===== src/rtl/port_skid_bank.sv =====
// port_skid_bank: multi-lane registered valid/ready bridge.
// Each lane has a 2-entry skid buffer, reset default and optional inversion.
module port_skid_bank #(
  parameter int                  WIDTH       = 8,
  parameter int                  CHANNELS    = 2,
  parameter logic [WIDTH-1:0]    RESET_VALUE = '0,
  parameter logic [CHANNELS-1:0] INVERT      = '0
) (
  input  logic                      clk,
  input  logic                      rst,
  input  logic [CHANNELS-1:0]       in_valid,
  output logic [CHANNELS-1:0]       in_ready,
  input  logic [CHANNELS*WIDTH-1:0] in_data,
  output logic [CHANNELS-1:0]       out_valid,
  input  logic [CHANNELS-1:0]       out_ready,
  output logic [CHANNELS*WIDTH-1:0] out_data,
  output logic [2*CHANNELS-1:0]     occupancy
);

  typedef enum logic [1:0] {
    EMPTY = 2'd0,
    ONE   = 2'd1,
    FULL  = 2'd2
  } state_t;

  for (genvar c = 0; c < CHANNELS; c++) begin : g_lane
    state_t           state_q;
    state_t           state_d;
    logic [WIDTH-1:0] main_q;
    logic [WIDTH-1:0] main_d;
    logic [WIDTH-1:0] skid_q;
    logic [WIDTH-1:0] skid_d;
    logic [WIDTH-1:0] cap;
    logic             push;
    logic             pop;

    assign cap  = in_data[c*WIDTH +: WIDTH] ^ {WIDTH{INVERT[c]}};
    assign push = in_valid[c] & (state_q != FULL);
    assign pop  = out_ready[c] & (state_q != EMPTY);

    assign in_ready[c]             = (state_q != FULL);
    assign out_valid[c]            = (state_q != EMPTY);
    assign out_data[c*WIDTH +: WIDTH] = main_q;
    assign occupancy[2*c +: 2]     = state_q;

    // next-state and register updates for one lane
    always_comb begin
      state_d = state_q;
      main_d  = main_q;
      skid_d  = skid_q;
      case (state_q)
        EMPTY: begin
          if (push) begin
            state_d = ONE;
            main_d  = cap;
          end
        end
        ONE: begin
          if (push && pop) begin
            main_d = cap;
          end else if (push) begin
            state_d = FULL;
            skid_d  = cap;
          end else if (pop) begin
            state_d = EMPTY;
          end
        end
        FULL: begin
          if (pop) begin
            state_d = ONE;
            main_d  = skid_q;
          end
        end
        default: state_d = EMPTY;
      endcase
    end

    // lane state, head and spill registers
    always_ff @(posedge clk) begin
      if (rst) begin
        state_q <= EMPTY;
        main_q  <= RESET_VALUE;
        skid_q  <= RESET_VALUE;
      end else begin
        state_q <= state_d;
        main_q  <= main_d;
        skid_q  <= skid_d;
      end
    end
  end

endmodule


===== config.mk =====
export PLATFORM = asap7
export DESIGN_NAME = port_skid_bank
export DESIGN_NICKNAME = d
export VERILOG_FILES = /design/src/rtl/port_skid_bank.sv
export SDC_FILE = /design/constraint.sdc
export NUM_CORES = 1
export LEC_CHECK = 0
export BUFFER_PORTS_ARGS = -buffer_cell BUFx2_ASAP7_75t_R
export CAP_MARGIN = 20
export CORE_MARGIN = 2.5
export CORE_UTILIZATION = 40
export CORNER = TC
export DETAILED_ROUTE_END_ITERATION = 16
export SETUP_SLACK_MARGIN = 15.0
export SLEW_MARGIN = 20
export SYNTH_ARGS = -nofsm -noshare
export SYNTH_HDL_FRONTEND = slang
export SYNTH_SLANG_ARGS = --single-unit

===== constraint.sdc =====
# times in ps, capacitances in fF
create_clock -name clk -period 265 [get_ports clk]
set_input_delay 39.75 -clock clk [delete_from_list [all_inputs] [get_ports clk]]
set_output_delay 39.75 -clock clk [all_outputs]
set_load 1 [all_outputs]

==> results of run 1 <==
-- final cells by class --
class,count,area share
inverter,39,0.05212
tap,58,0.05081
sequential,36,0.3158
timing repair buffer,68,0.1651
multi-input combinational,133,0.3973
clock buffer,8,0.01883
-- power breakdown --
group	switching (µW)	total [µW]	internal [µW]
Combinational	36.3	81.0	44.7
Clock	52.1	85.5	33.4
Sequential	8.10	182	174
Total	96.5	349	252
-- sequential cells by signal (all words and copies together), names as in the netlist --
name,count
g_lane.state_q,4
g_lane.skid_q,16
g_lane.main_q,16
-- through the flow --
step	cells	total power, µW	hold slack [ps]	area [µm²]	util
2_1_floorplan	223	242.6	50.15	26.52	-
5_1_grt	342	360.8	11.00	33.29	0.5248
4_1_cts	328	345.2	11.84	31.83	0.5018
3_3_place_gp	320	264.0	74.90	31.13	0.4908
3_5_place_dp	320	263.9	74.51	31.13	0.4908
6_report	342	348.7	14.05	33.29	0.5248
-- Yosys cell counts --
master / n
NAND2x1: 24
BUFx3: 3
DFFHQNx1: 36
BUFx6f: 1
BUFx2: 11
OR2x2: 1
OA211x2: 41
AND3x1: 1
AOI21x1: 1
OAI21x1: 2
INVx1: 39
OR3x1: 3
AO21x1: 27
AO21x2: 1
AND2x2: 2
OR4x1: 1
NOR2x1: 18
OA21x2: 11
-- worst paths after layout --
| path | endpoint | cells past startpoint | slack [ps] |
|---|---|---|---|
| min | g_lane[0].state_q[1]$_SDFFE_PP0P_ | 3 | 14 |
| max reg2reg | g_lane[1].skid_q[2]$_SDFFE_PP0P_ | 6 | 20 |
| max | g_lane[1].skid_q[2]$_SDFFE_PP0P_ | 6 | 20 |
| min reg2reg | g_lane[1].main_q[3]$_SDFFE_PP0P_ | 2 | 74 |
-- critical path: stages, from the launching register on --
cell and delay, ps:
DFFHQNx1 71, INVx2 23, BUFx6f 24, OR4x1 36, BUFx3 32, NAND2x1 15
OA211x2 28
-- cells by family after synthesis --
logic type,after synthesis,share of synthesized area
compound gates,83,0.3288
buf+inv,54,0.1100
flops,36,0.3958
simple gates,50,0.1655
-- routing by layer --
metal,track usage,wire (µm),vias up
M7,0,0,-
M3,0.06364,237,85
M4,0.02094,52,37
M5,0.02179,39,0
M6,0,0,0
M1,-,-,864
M2,0.09071,252,1059
-- timing repair --
| item | CTS | global route |
|---|---|---|
| setup buffers | 0 | 14 |
| endpoints found under the setup margin | 4 | 10 |
| hold endpoints to repair | 0 | 0 |
| pin swaps | 0 | 1 |
| gates resized for setup | 2 | 6 |
==> run summary, run 1 <==
Run status: finished, final reports clean
Hold path start: out_ready[0]
Post-Place Worst Slack: 32.35 ps
Port bufs: 45
Final ANT Viol Nets: 0
Area growth syn-to-layout: 25.51%
Final Net Count: 305
Synth top area share: 0.3958
Largest cells by area after synthesis: DFFHQNx1 (40%), OA211x2 (18%), AO21x1 (8.9%), NAND2x1 (7.9%), INVx1 (6.4%)
Via Count: 2,045
GR Overflow Total: 0
Chip Width: 13.14 µm
Area of the multi-input gates: 13.22 µm²
Hold Path Class: primary input to flip-flop
Mapped Nets: 245
Worst Path Required: 305 ps
Min Tclk post-route: 244.7 ps
CTS H-Tree Depth: 2
Chip Height: 13.14 µm
Setup WS post-layout: 20.29 ps
Hold Violations, Final: 0
Unrepaired setup endpoints after global routing: yes
DRT Pass-1 Iters: 3
Fraction of layout cells with a size suffix above 1: 0.4824
Routed WL per cell: 1.699 µm
Most common cell after layout, fill and taps aside: BUFx2
Largest net degree at the start of global routing: 19
Commonest cells after routing, fill and taps aside: BUFx2 (52), OA211x2 (41), INVx1 (37), DFFHQNx1 (35), AO21x1 (27)
Mean post-synth cell area: 0.1189 µm²
Total wire length: 581 µm
Slew HR: 0.7080
Post-route DRC: 0
Yosys warnings: 1
Reg2Reg Launch Point: g_lane[1].state_q[1]$_SDFFE_PP0P_
First-pass GRT wire length: 897 µm
CTS Hold Buffers Added: 0
Crit-path max FO: 12
Core ar.: 63.42 µm²
Power per Cell Area: 10,480 nW/µm²
Worst-path clk slew: 34 ps
Max IR drop VDD: 2697 µV
Worst setup path startpoint: g_lane[1].state_q[1]$_SDFFE_PP0P_
Setup TNS: 0 ps
Layout fillers: 376
Worst setup EP type: flip-flop
Final Wtd Congestion: 0.5243
Worst Tran Pin Value: 93.45 ps
Die ar.: 172.7 µm²
Root buf cell: BUFx2
DR iter-0 viols: 34
# clock sinks: 36
Mapped Area: 26.52 µm²
CTS tree: built
Crit path DAT: 285 ps
Max Freq: 4.086 GHz
Final period util: 0.9234
Max Slew Vio Count: 0
Num CTS Buffers: 5
Cells after Synth: 223
Row count: 29
Worst Setup Path Type: flip-flop to flip-flop
GRT Total Usage: 0.03988
Vias in the first global route: 1,799
Leading area contributor after synthesis: DFFHQNx1
Synth unique cells: 18
Setup Viol. Count Final: 0
Clock skew: 4.778 ps
# IOs: 46
Clock Latency Late Sink: 52 ps
# diodes: 0
Max cap viols: 0
Initial core utilization: 0.4182
Clock buffer depth: 2
#FFs+latches synth: 36
Vias per cell: 5.980
Reg area: 10.51 µm²
Post-synthesis sequential area ratio: 0.3958
CP Launch Type: flip-flop
DP HPWL: 426.2 µm
Leak: 0.03056 µW
(Power assumes the default switching activity.)
==> inputs of run 2 (changes only) <==
--- a/config.mk
+++ b/config.mk
@@ -8,9 +8,11 @@
 export BUFFER_PORTS_ARGS = -buffer_cell BUFx2_ASAP7_75t_R
 export CAP_MARGIN = 20
 export CORE_MARGIN = 2.5
-export CORE_UTILIZATION = 40
+export CORE_UTILIZATION = 50
 export CORNER = TC
+export CTS_BUF_LIST = BUFx2_ASAP7_75t_R BUFx4_ASAP7_75t_R BUFx8_ASAP7_75t_R
 export DETAILED_ROUTE_END_ITERATION = 16
+export PLACE_DENSITY = 0.87
 export SETUP_SLACK_MARGIN = 15.0
 export SLEW_MARGIN = 20
 export SYNTH_ARGS = -nofsm -noshare
==> run 2 against run 1 <==
Fmax rose by 0.18%; die area is 13% lower; setup slack improved by 0.44 ps; critical path type is now flip-flop to primary output; clock-buffer cell count down 2; highest routed layer unchanged.
==> run summary, run 2 (synthesis results as in run 1) <==
Area growth syn-to-layout: 21.77%
Chip Height: 12.28 µm (-6.5%)
Crit-path max FO: 10 (-2)
Top flop regs: g_lane.main_q (16), g_lane.skid_q (16), g_lane.state_q (4)
Clock buffer depth: 2 (unchanged)
Net Sw Frac: 0.2889 (+0.01204)
Sequential Power Share: 0.538 (+0.016)
Switch Pwr: 97.86 µW (+1.4%)
Min Tclk post-route: 244.3 ps (-0.4357 ps)
Crit path max-delay cell type: DFFHQNx2
DR iter-0 viols: 65 (+91%)
CP max stage delay: 85 ps (+14 ps)
Placed cell area: 30.81 µm² (-1.0%)
DRT Pass-1 Iters: 2 (-1)
Vias per cell: 6.143 (+2.7%)
Final period util: 0.9218 (-0.001644)
Crit path DAT: 205 ps (-81 ps)
Max Freq: 4.094 GHz (+0.18%)
Worst Setup Path Type: flip-flop to primary output
Core ar.: 50.80 µm² (-20%)
Worst setup EP type: primary output
Fin util: 0.6358 (+0.1109)
Final Net Count: 298 (-2.3%)
Port bufs: 45 (unchanged)
Max Slew Vio Count: 0 (unchanged)
Largest net degree at the start of global routing: 19 (unchanged)
Chip Width: 12.28 µm (-6.5%)
First-pass GRT wire length: 869 µm (-3.1%)
Clock skew: 5.790 ps (+1.013 ps)
DP HPWL: 427.9 µm (+0.40%)
Routed WL per cell: 1.708 µm (+0.55%)
Total power: 338.8 µW (-2.9%)
CP Launch Type: flip-flop
Max cap viols: 0 (unchanged)
Vias in the first global route: 1,812 (+0.72%)
Die ar.: 150.8 µm² (-13%)
Final ANT Viol Nets: 0 (unchanged)
Clk pwr share: 0.234 (-0.011)
# IOs: 46 (unchanged)
Layout fillers: 297 (-21%)
Inst Count DP: 313 (-2.2%)
Total wire length: 562 µm (-3.3%)
GRT Total Usage: 0.04410 (+0.004217)
Worst Tran Pin Value: 93.96 ps (+0.5077 ps)
Final Instance Count excl. Fillers: 329 (-3.8%)
Run status: finished, final reports clean
Reg area: 10.51 µm² (unchanged)
Num CTS Buffers: 5 (unchanged)
Max IR drop VDD: 2863 µV (+6.1%)
Setup TNS: 0 ps (unchanged)
Hold Path Class: primary input to flip-flop
Hold Violations, Final: 0 (unchanged)
Post-route cell area: 32.29 µm² (-3.0%)
Area of the multi-input gates: 13.22 µm² (unchanged)
Power per Cell Area: 10,490 nW/µm² (+0.13%)
Commonest cells after routing, fill and taps aside: BUFx2 (51), OA211x2 (41), INVx1 (37), DFFHQNx1 (35), AO21x1 (27)
Comb pwr share: 0.228 (-0.004)
Worst-path clk slew: 36 ps (+2 ps)
Row count: 26 (-10%)
Final Wtd Congestion: 0.4892 (-6.7%)
# clock sinks: 36 (unchanged)
Fraction of layout cells with a size suffix above 1: 0.4693 (-0.01308)
GR Overflow Total: 0 (unchanged)
Most common cell after layout, fill and taps aside: BUFx2
Root buf cell: BUFx2
Via Count: 2,021 (-1.2%)
Initial core utilization: 0.5221 (+0.1039)
Worst Path Required: 225 ps (-80 ps)
Pint: 240.9 µW (-4.5%)
# diodes: 0 (unchanged)
Setup Viol. Count Final: 0 (unchanged)
CTS tree: built
Post-route DRC: 0 (unchanged)
Leak: 0.02922 µW (-4.4%)
Unrepaired setup endpoints after global routing: no
Clock Latency Late Sink: 53 ps (about the same)
Slew HR: 0.7064 (-0.001587)
Critical path cell sequence: NAND2x2, BUFx2
CTS H-Tree Depth: 2 (unchanged)
## run 2: cell count changes in the layout (fill, tap and decap cells not counted), sizes merged
cell	before	now
BUF	76	67
INV	39	41
## run 2: timing repair
action                                 4_1_cts  5_1_grt
setup endpoints to repair                    4        5
hold buffers                                 0        0
endpoints found under the hold margin        0        0
setup buffers                                2        6
gates cloned                                 0        0
gates resized for setup                      5        2
pin swaps                                    1        1
## run 2: power by group through the flow
| stage | clock network, µW | registers (µW) | logic, µW |
|---|---|---|---|
| detailed placement | 0 | 189 | 73.7 |
| global placement | 0 | 189 | 72.8 |
| finish | 79.3 | 182 | 77.4 |
| global route | 84.4 | 183 | 81.9 |
| CTS | 80.2 | 182 | 76.0 |
| floorplan | 0 | 188 | 54.3 |
## run 2: layout make-up
type	instances	share of cell area
multi-input cells	133	0.4095
well taps	52	0.04695
clock buffers	6	0.01354
clock inverters	2	0.004063
flip-flops and latches	36	0.3255
repair buffers	61	0.1467
inverters	39	0.05372
## run 2: worst paths after layout
path / cells past startpoint / to / startpoint / slack (ps)
hold / removal: 3 / g_lane[0].state_q[1]$_SDFFE_PP0P_ / out_ready[0] / 14
hold reg to reg: 2 / g_lane[1].main_q[6]$_SDFFE_PP0P_ / g_lane[1].main_q[6]$_SDFFE_PP0P_ / 76
setup / recovery: 2 / in_ready[0] / g_lane[0].state_q[0]$_SDFFE_PP0P_ / 21
setup reg to reg: 5 / g_lane[1].main_q[0]$_SDFFE_PP0P_ / g_lane[1].state_q[0]$_SDFFE_PP0P_ / 22
## run 2: worst max-delay path: cells and delay by family (launching register included)
kind	cells	cell delay [ps]
buffers and inverters	1	28
and+or+nand+nor	1	37
DFF	1	85
## run 2: through the flow
step / worst slack [ps] / hold slack, ps
CTS: 15.17 / 11.51
floorplan: 34.76 / 50.15
finish: 20.72 / 13.64
global route: 14.16 / 10.69
detailed placement: 32.91 / 75.75
global placement: 35.95 / 74.80
## run 2: metal layers
metal / track usage / up-vias / wire [µm]
M2: 0.09253 / 1023 / 197
M4: 0.02012 / 37 / 60
M5: 0.02703 / 0 / 51
M7: 0 / - / 0
M1: - / 850 / -
M6: 0 / 0 / 0
M3: 0.07771 / 111 / 253
==> inputs of run 3 (changes only) <==
==> config.mk (replaced) <==
export PLATFORM = asap7
export DESIGN_NAME = port_skid_bank
export DESIGN_NICKNAME = d
export VERILOG_FILES = /design/src/rtl/port_skid_bank.sv
export SDC_FILE = /design/constraint.sdc
export NUM_CORES = 1
export LEC_CHECK = 0
export BUFFER_PORTS_ARGS = -buffer_cell BUFx4_ASAP7_75t_R
export CAP_MARGIN = 20
export CORE_MARGIN = 0.75
export CORE_UTILIZATION = 50
export CORNER = TC
export CTS_BUF_LIST = BUFx2_ASAP7_75t_R BUFx4_ASAP7_75t_R BUFx8_ASAP7_75t_R
export DETAILED_ROUTE_END_ITERATION = 16
export PLACE_DENSITY = 0.87
export SETUP_SLACK_MARGIN = 15.0
export SLEW_MARGIN = 30
export SYNTH_ARGS = -nofsm -noshare
export SYNTH_HDL_FRONTEND = slang
export SYNTH_SLANG_ARGS = --single-unit
==> run 3 against run 2 <==
Flip-flop and latch count unchanged; critical endpoint is now in_ready[1]; clock power up 15%; sequential power about the same; power up 5.9%; cell count unchanged; wire length down 13%; setup slack worse by 3.7 ps; die area down 49%.
==> run summary, run 3 (synthesis results as in run 1) <==
Root buf cell: BUFx2
# IOs: 46 (unchanged)
Max cap viols: 0 (unchanged)
Worst Setup Path Type: flip-flop to primary output
Post-Place Worst Slack: 31.15 ps (-1.763 ps)
Placed cell area: 32.12 µm² (+4.3%)
Worst Tran Pin Value: 95.01 ps (+1.054 ps)
Setup Viol. Count Final: 0 (unchanged)
Die ar.: 77.12 µm² (-49%)
Max IR drop VDD: 2348 µV (-18%)
Clock skew: 4.176 ps (-1.614 ps)
Crit path max-delay cell type: DFFHQNx1
CTS tree: built
Via Count: 2,054 (+1.6%)
Max Freq: 4.033 GHz (-1.5%)
Final period util: 0.9357 (+0.01393)
First-pass GRT wire length: 805 µm (-7.4%)
# diodes: 0 (unchanged)
DR iter-0 viols: 38 (-42%)
Run status: finished, final reports clean
Final Wtd Congestion: 0.5107 (+4.4%)
Critical path cell sequence: BUFx3, NAND2x2, BUFx4
Core ar.: 50.80 µm² (unchanged)
Worst Path Required: 225 ps (about the same)
Chip Width: 8.782 µm (-28%)
Largest net degree at the start of global routing: 19 (unchanged)
Max Slew Vio Count: 0 (unchanged)
Fraction of layout cells with a size suffix above 1: 0.4693 (unchanged)
Post-route DRC: 0 (unchanged)
Fin util: 0.6627 (+0.02698)
GR Overflow Total: 0 (unchanged)
Crit-path max FO: 10 (unchanged)
Hold Path Class: primary input to flip-flop
Clock buffer depth: 2 (unchanged)
GRT Total Usage: 0.08117 (+0.03707)
Setup WS post-layout: 17.03 ps (-3.691 ps)
Initial core utilization: 0.5221 (unchanged)
Layout fillers: 288 (-3.0%)
Total wire length: 489 µm (-13%)
# clock sinks: 36 (unchanged)
CP max stage delay: 63 ps (-22 ps)
Hold Violations, Final: 0 (unchanged)
Crit path DAT: 208 ps (+4 ps)
Pint: 262.7 µW (+9.1%)
Min Tclk post-route: 248.0 ps (+3.691 ps)
Leak: 0.03211 µW (+9.9%)
DRT Pass-1 Iters: 3 (+1)
Final Instance Count excl. Fillers: 329 (unchanged)
Vias in the first global route: 1,913 (+5.6%)
CTS H-Tree Depth: 2 (unchanged)
Most common cell after layout, fill and taps aside: BUFx4
Inst Count DP: 313 (unchanged)
Chip Height: 8.782 µm (-28%)
Row count: 26 (unchanged)
Port bufs: 45 (unchanged)
Final ANT Viol Nets: 0 (unchanged)
Area growth syn-to-layout: 26.94%
Top flop regs: g_lane.main_q (16), g_lane.skid_q (16), g_lane.state_q (4)
Setup TNS: 0 ps (unchanged)
Slew HR: 0.7031 (-0.003292)
Post-route cell area: 33.67 µm² (+4.2%)
CP Launch Type: flip-flop
Net Sw Frac: 0.2676 (-0.02126)
Sequential Power Share: 0.507 (-0.031)
Commonest cells after routing, fill and taps aside: BUFx4 (45), OA211x2 (41), INVx1 (37), DFFHQNx1 (35), AO21x1 (27)
Worst-path clk slew: 33 ps (-3 ps)
Routed WL per cell: 1.486 µm (-13%)
Comb pwr share: 0.238 (+0.010)
Switch Pwr: 96.01 µW (-1.9%)
Vias per cell: 6.243 (+1.6%)
Power per Cell Area: 10,660 nW/µm² (+1.6%)
DP HPWL: 340.5 µm (-20%)
Num CTS Buffers: 5 (unchanged)
Unrepaired setup endpoints after global routing: yes
Final Net Count: 298 (unchanged)
Worst setup EP type: primary output
Clk pwr share: 0.255 (+0.021)
Clock Latency Late Sink: 53 ps (about the same)
==> run 3: worst paths after layout <==
kind	end	slack, ps	from	cells after the start
setup reg to reg	g_lane[1].main_q[1]$_SDFFE_PP0P_	18	g_lane[1].state_q[0]$_SDFFE_PP0P_	5
hold / removal	g_lane[1].state_q[0]$_SDFFE_PP0P_	10	rst	2
hold reg to reg	g_lane[1].main_q[7]$_SDFFE_PP0P_	76	g_lane[1].main_q[7]$_SDFFE_PP0P_	2
setup / recovery	in_ready[1]	17	g_lane[1].state_q[0]$_SDFFE_PP0P_	3
==> run 3: metal layers <==
layer	track usage	up-vias	wire [µm]	part of all wire
M5	0.04171	0	29	0.059
M2	0.1829	1060	191	0.39
M1	-	850	-	-
M3	0.1485	108	230	0.47
M7	0	-	0	0
M6	0	0	0	0
M4	0.02523	36	38	0.078
==> run 3: per-stage QoR <==
stage	hold slack, ps	total power (µW)
2_1_floorplan	50.15	242.6
4_1_cts	9.368	356.8
6_report	10.42	358.8
3_3_place_gp	72.50	269.6
3_5_place_dp	72.47	270.5
5_1_grt	8.127	369.0
==> run 3: repair_timing <==
| action | 4_1_cts | 5_1_grt |
|---|---|---|
| pin swaps | 0 | 1 |
| setup endpoints to repair | 4 | 4 |
| setup buffers | 1 | 7 |
| resized for setup | 5 | 0 |
| hold buffers | 0 | 0 |
| hold endpoints to repair | 0 | 0 |
==> run 3: worst max-delay path: cells and delay by family, from the launching register on <==
kind,cells,cell delay (ps)
and+or+nand+nor,1,26
DFF,1,63
buffers and inverters,2,65
==> run 3: power groups by stage <==
stage / registers, µW / clock network, µW / logic (µW)
3_5_place_dp: 189 / 0 / 81.4
4_1_cts: 182 / 92.1 / 82.3
6_report: 182 / 91.3 / 85.5
3_3_place_gp: 189 / 0 / 80.7
5_1_grt: 183 / 96.5 / 89.9
2_1_floorplan: 188 / 0 / 54.3
==> run 3: final cells by class <==
type / instances / area (µm²) / share of cell area
Multi-Input combinational cell: 133 / 13.22 / 0.3928
Inverter: 39 / 1.735 / 0.05154
Clock buffer: 8 / 0.6853 / 0.02036
Tap cell: 52 / 1.516 / 0.04504
Sequential cell: 36 / 10.51 / 0.3123
Timing Repair Buffer: 61 / 5.992 / 0.1780
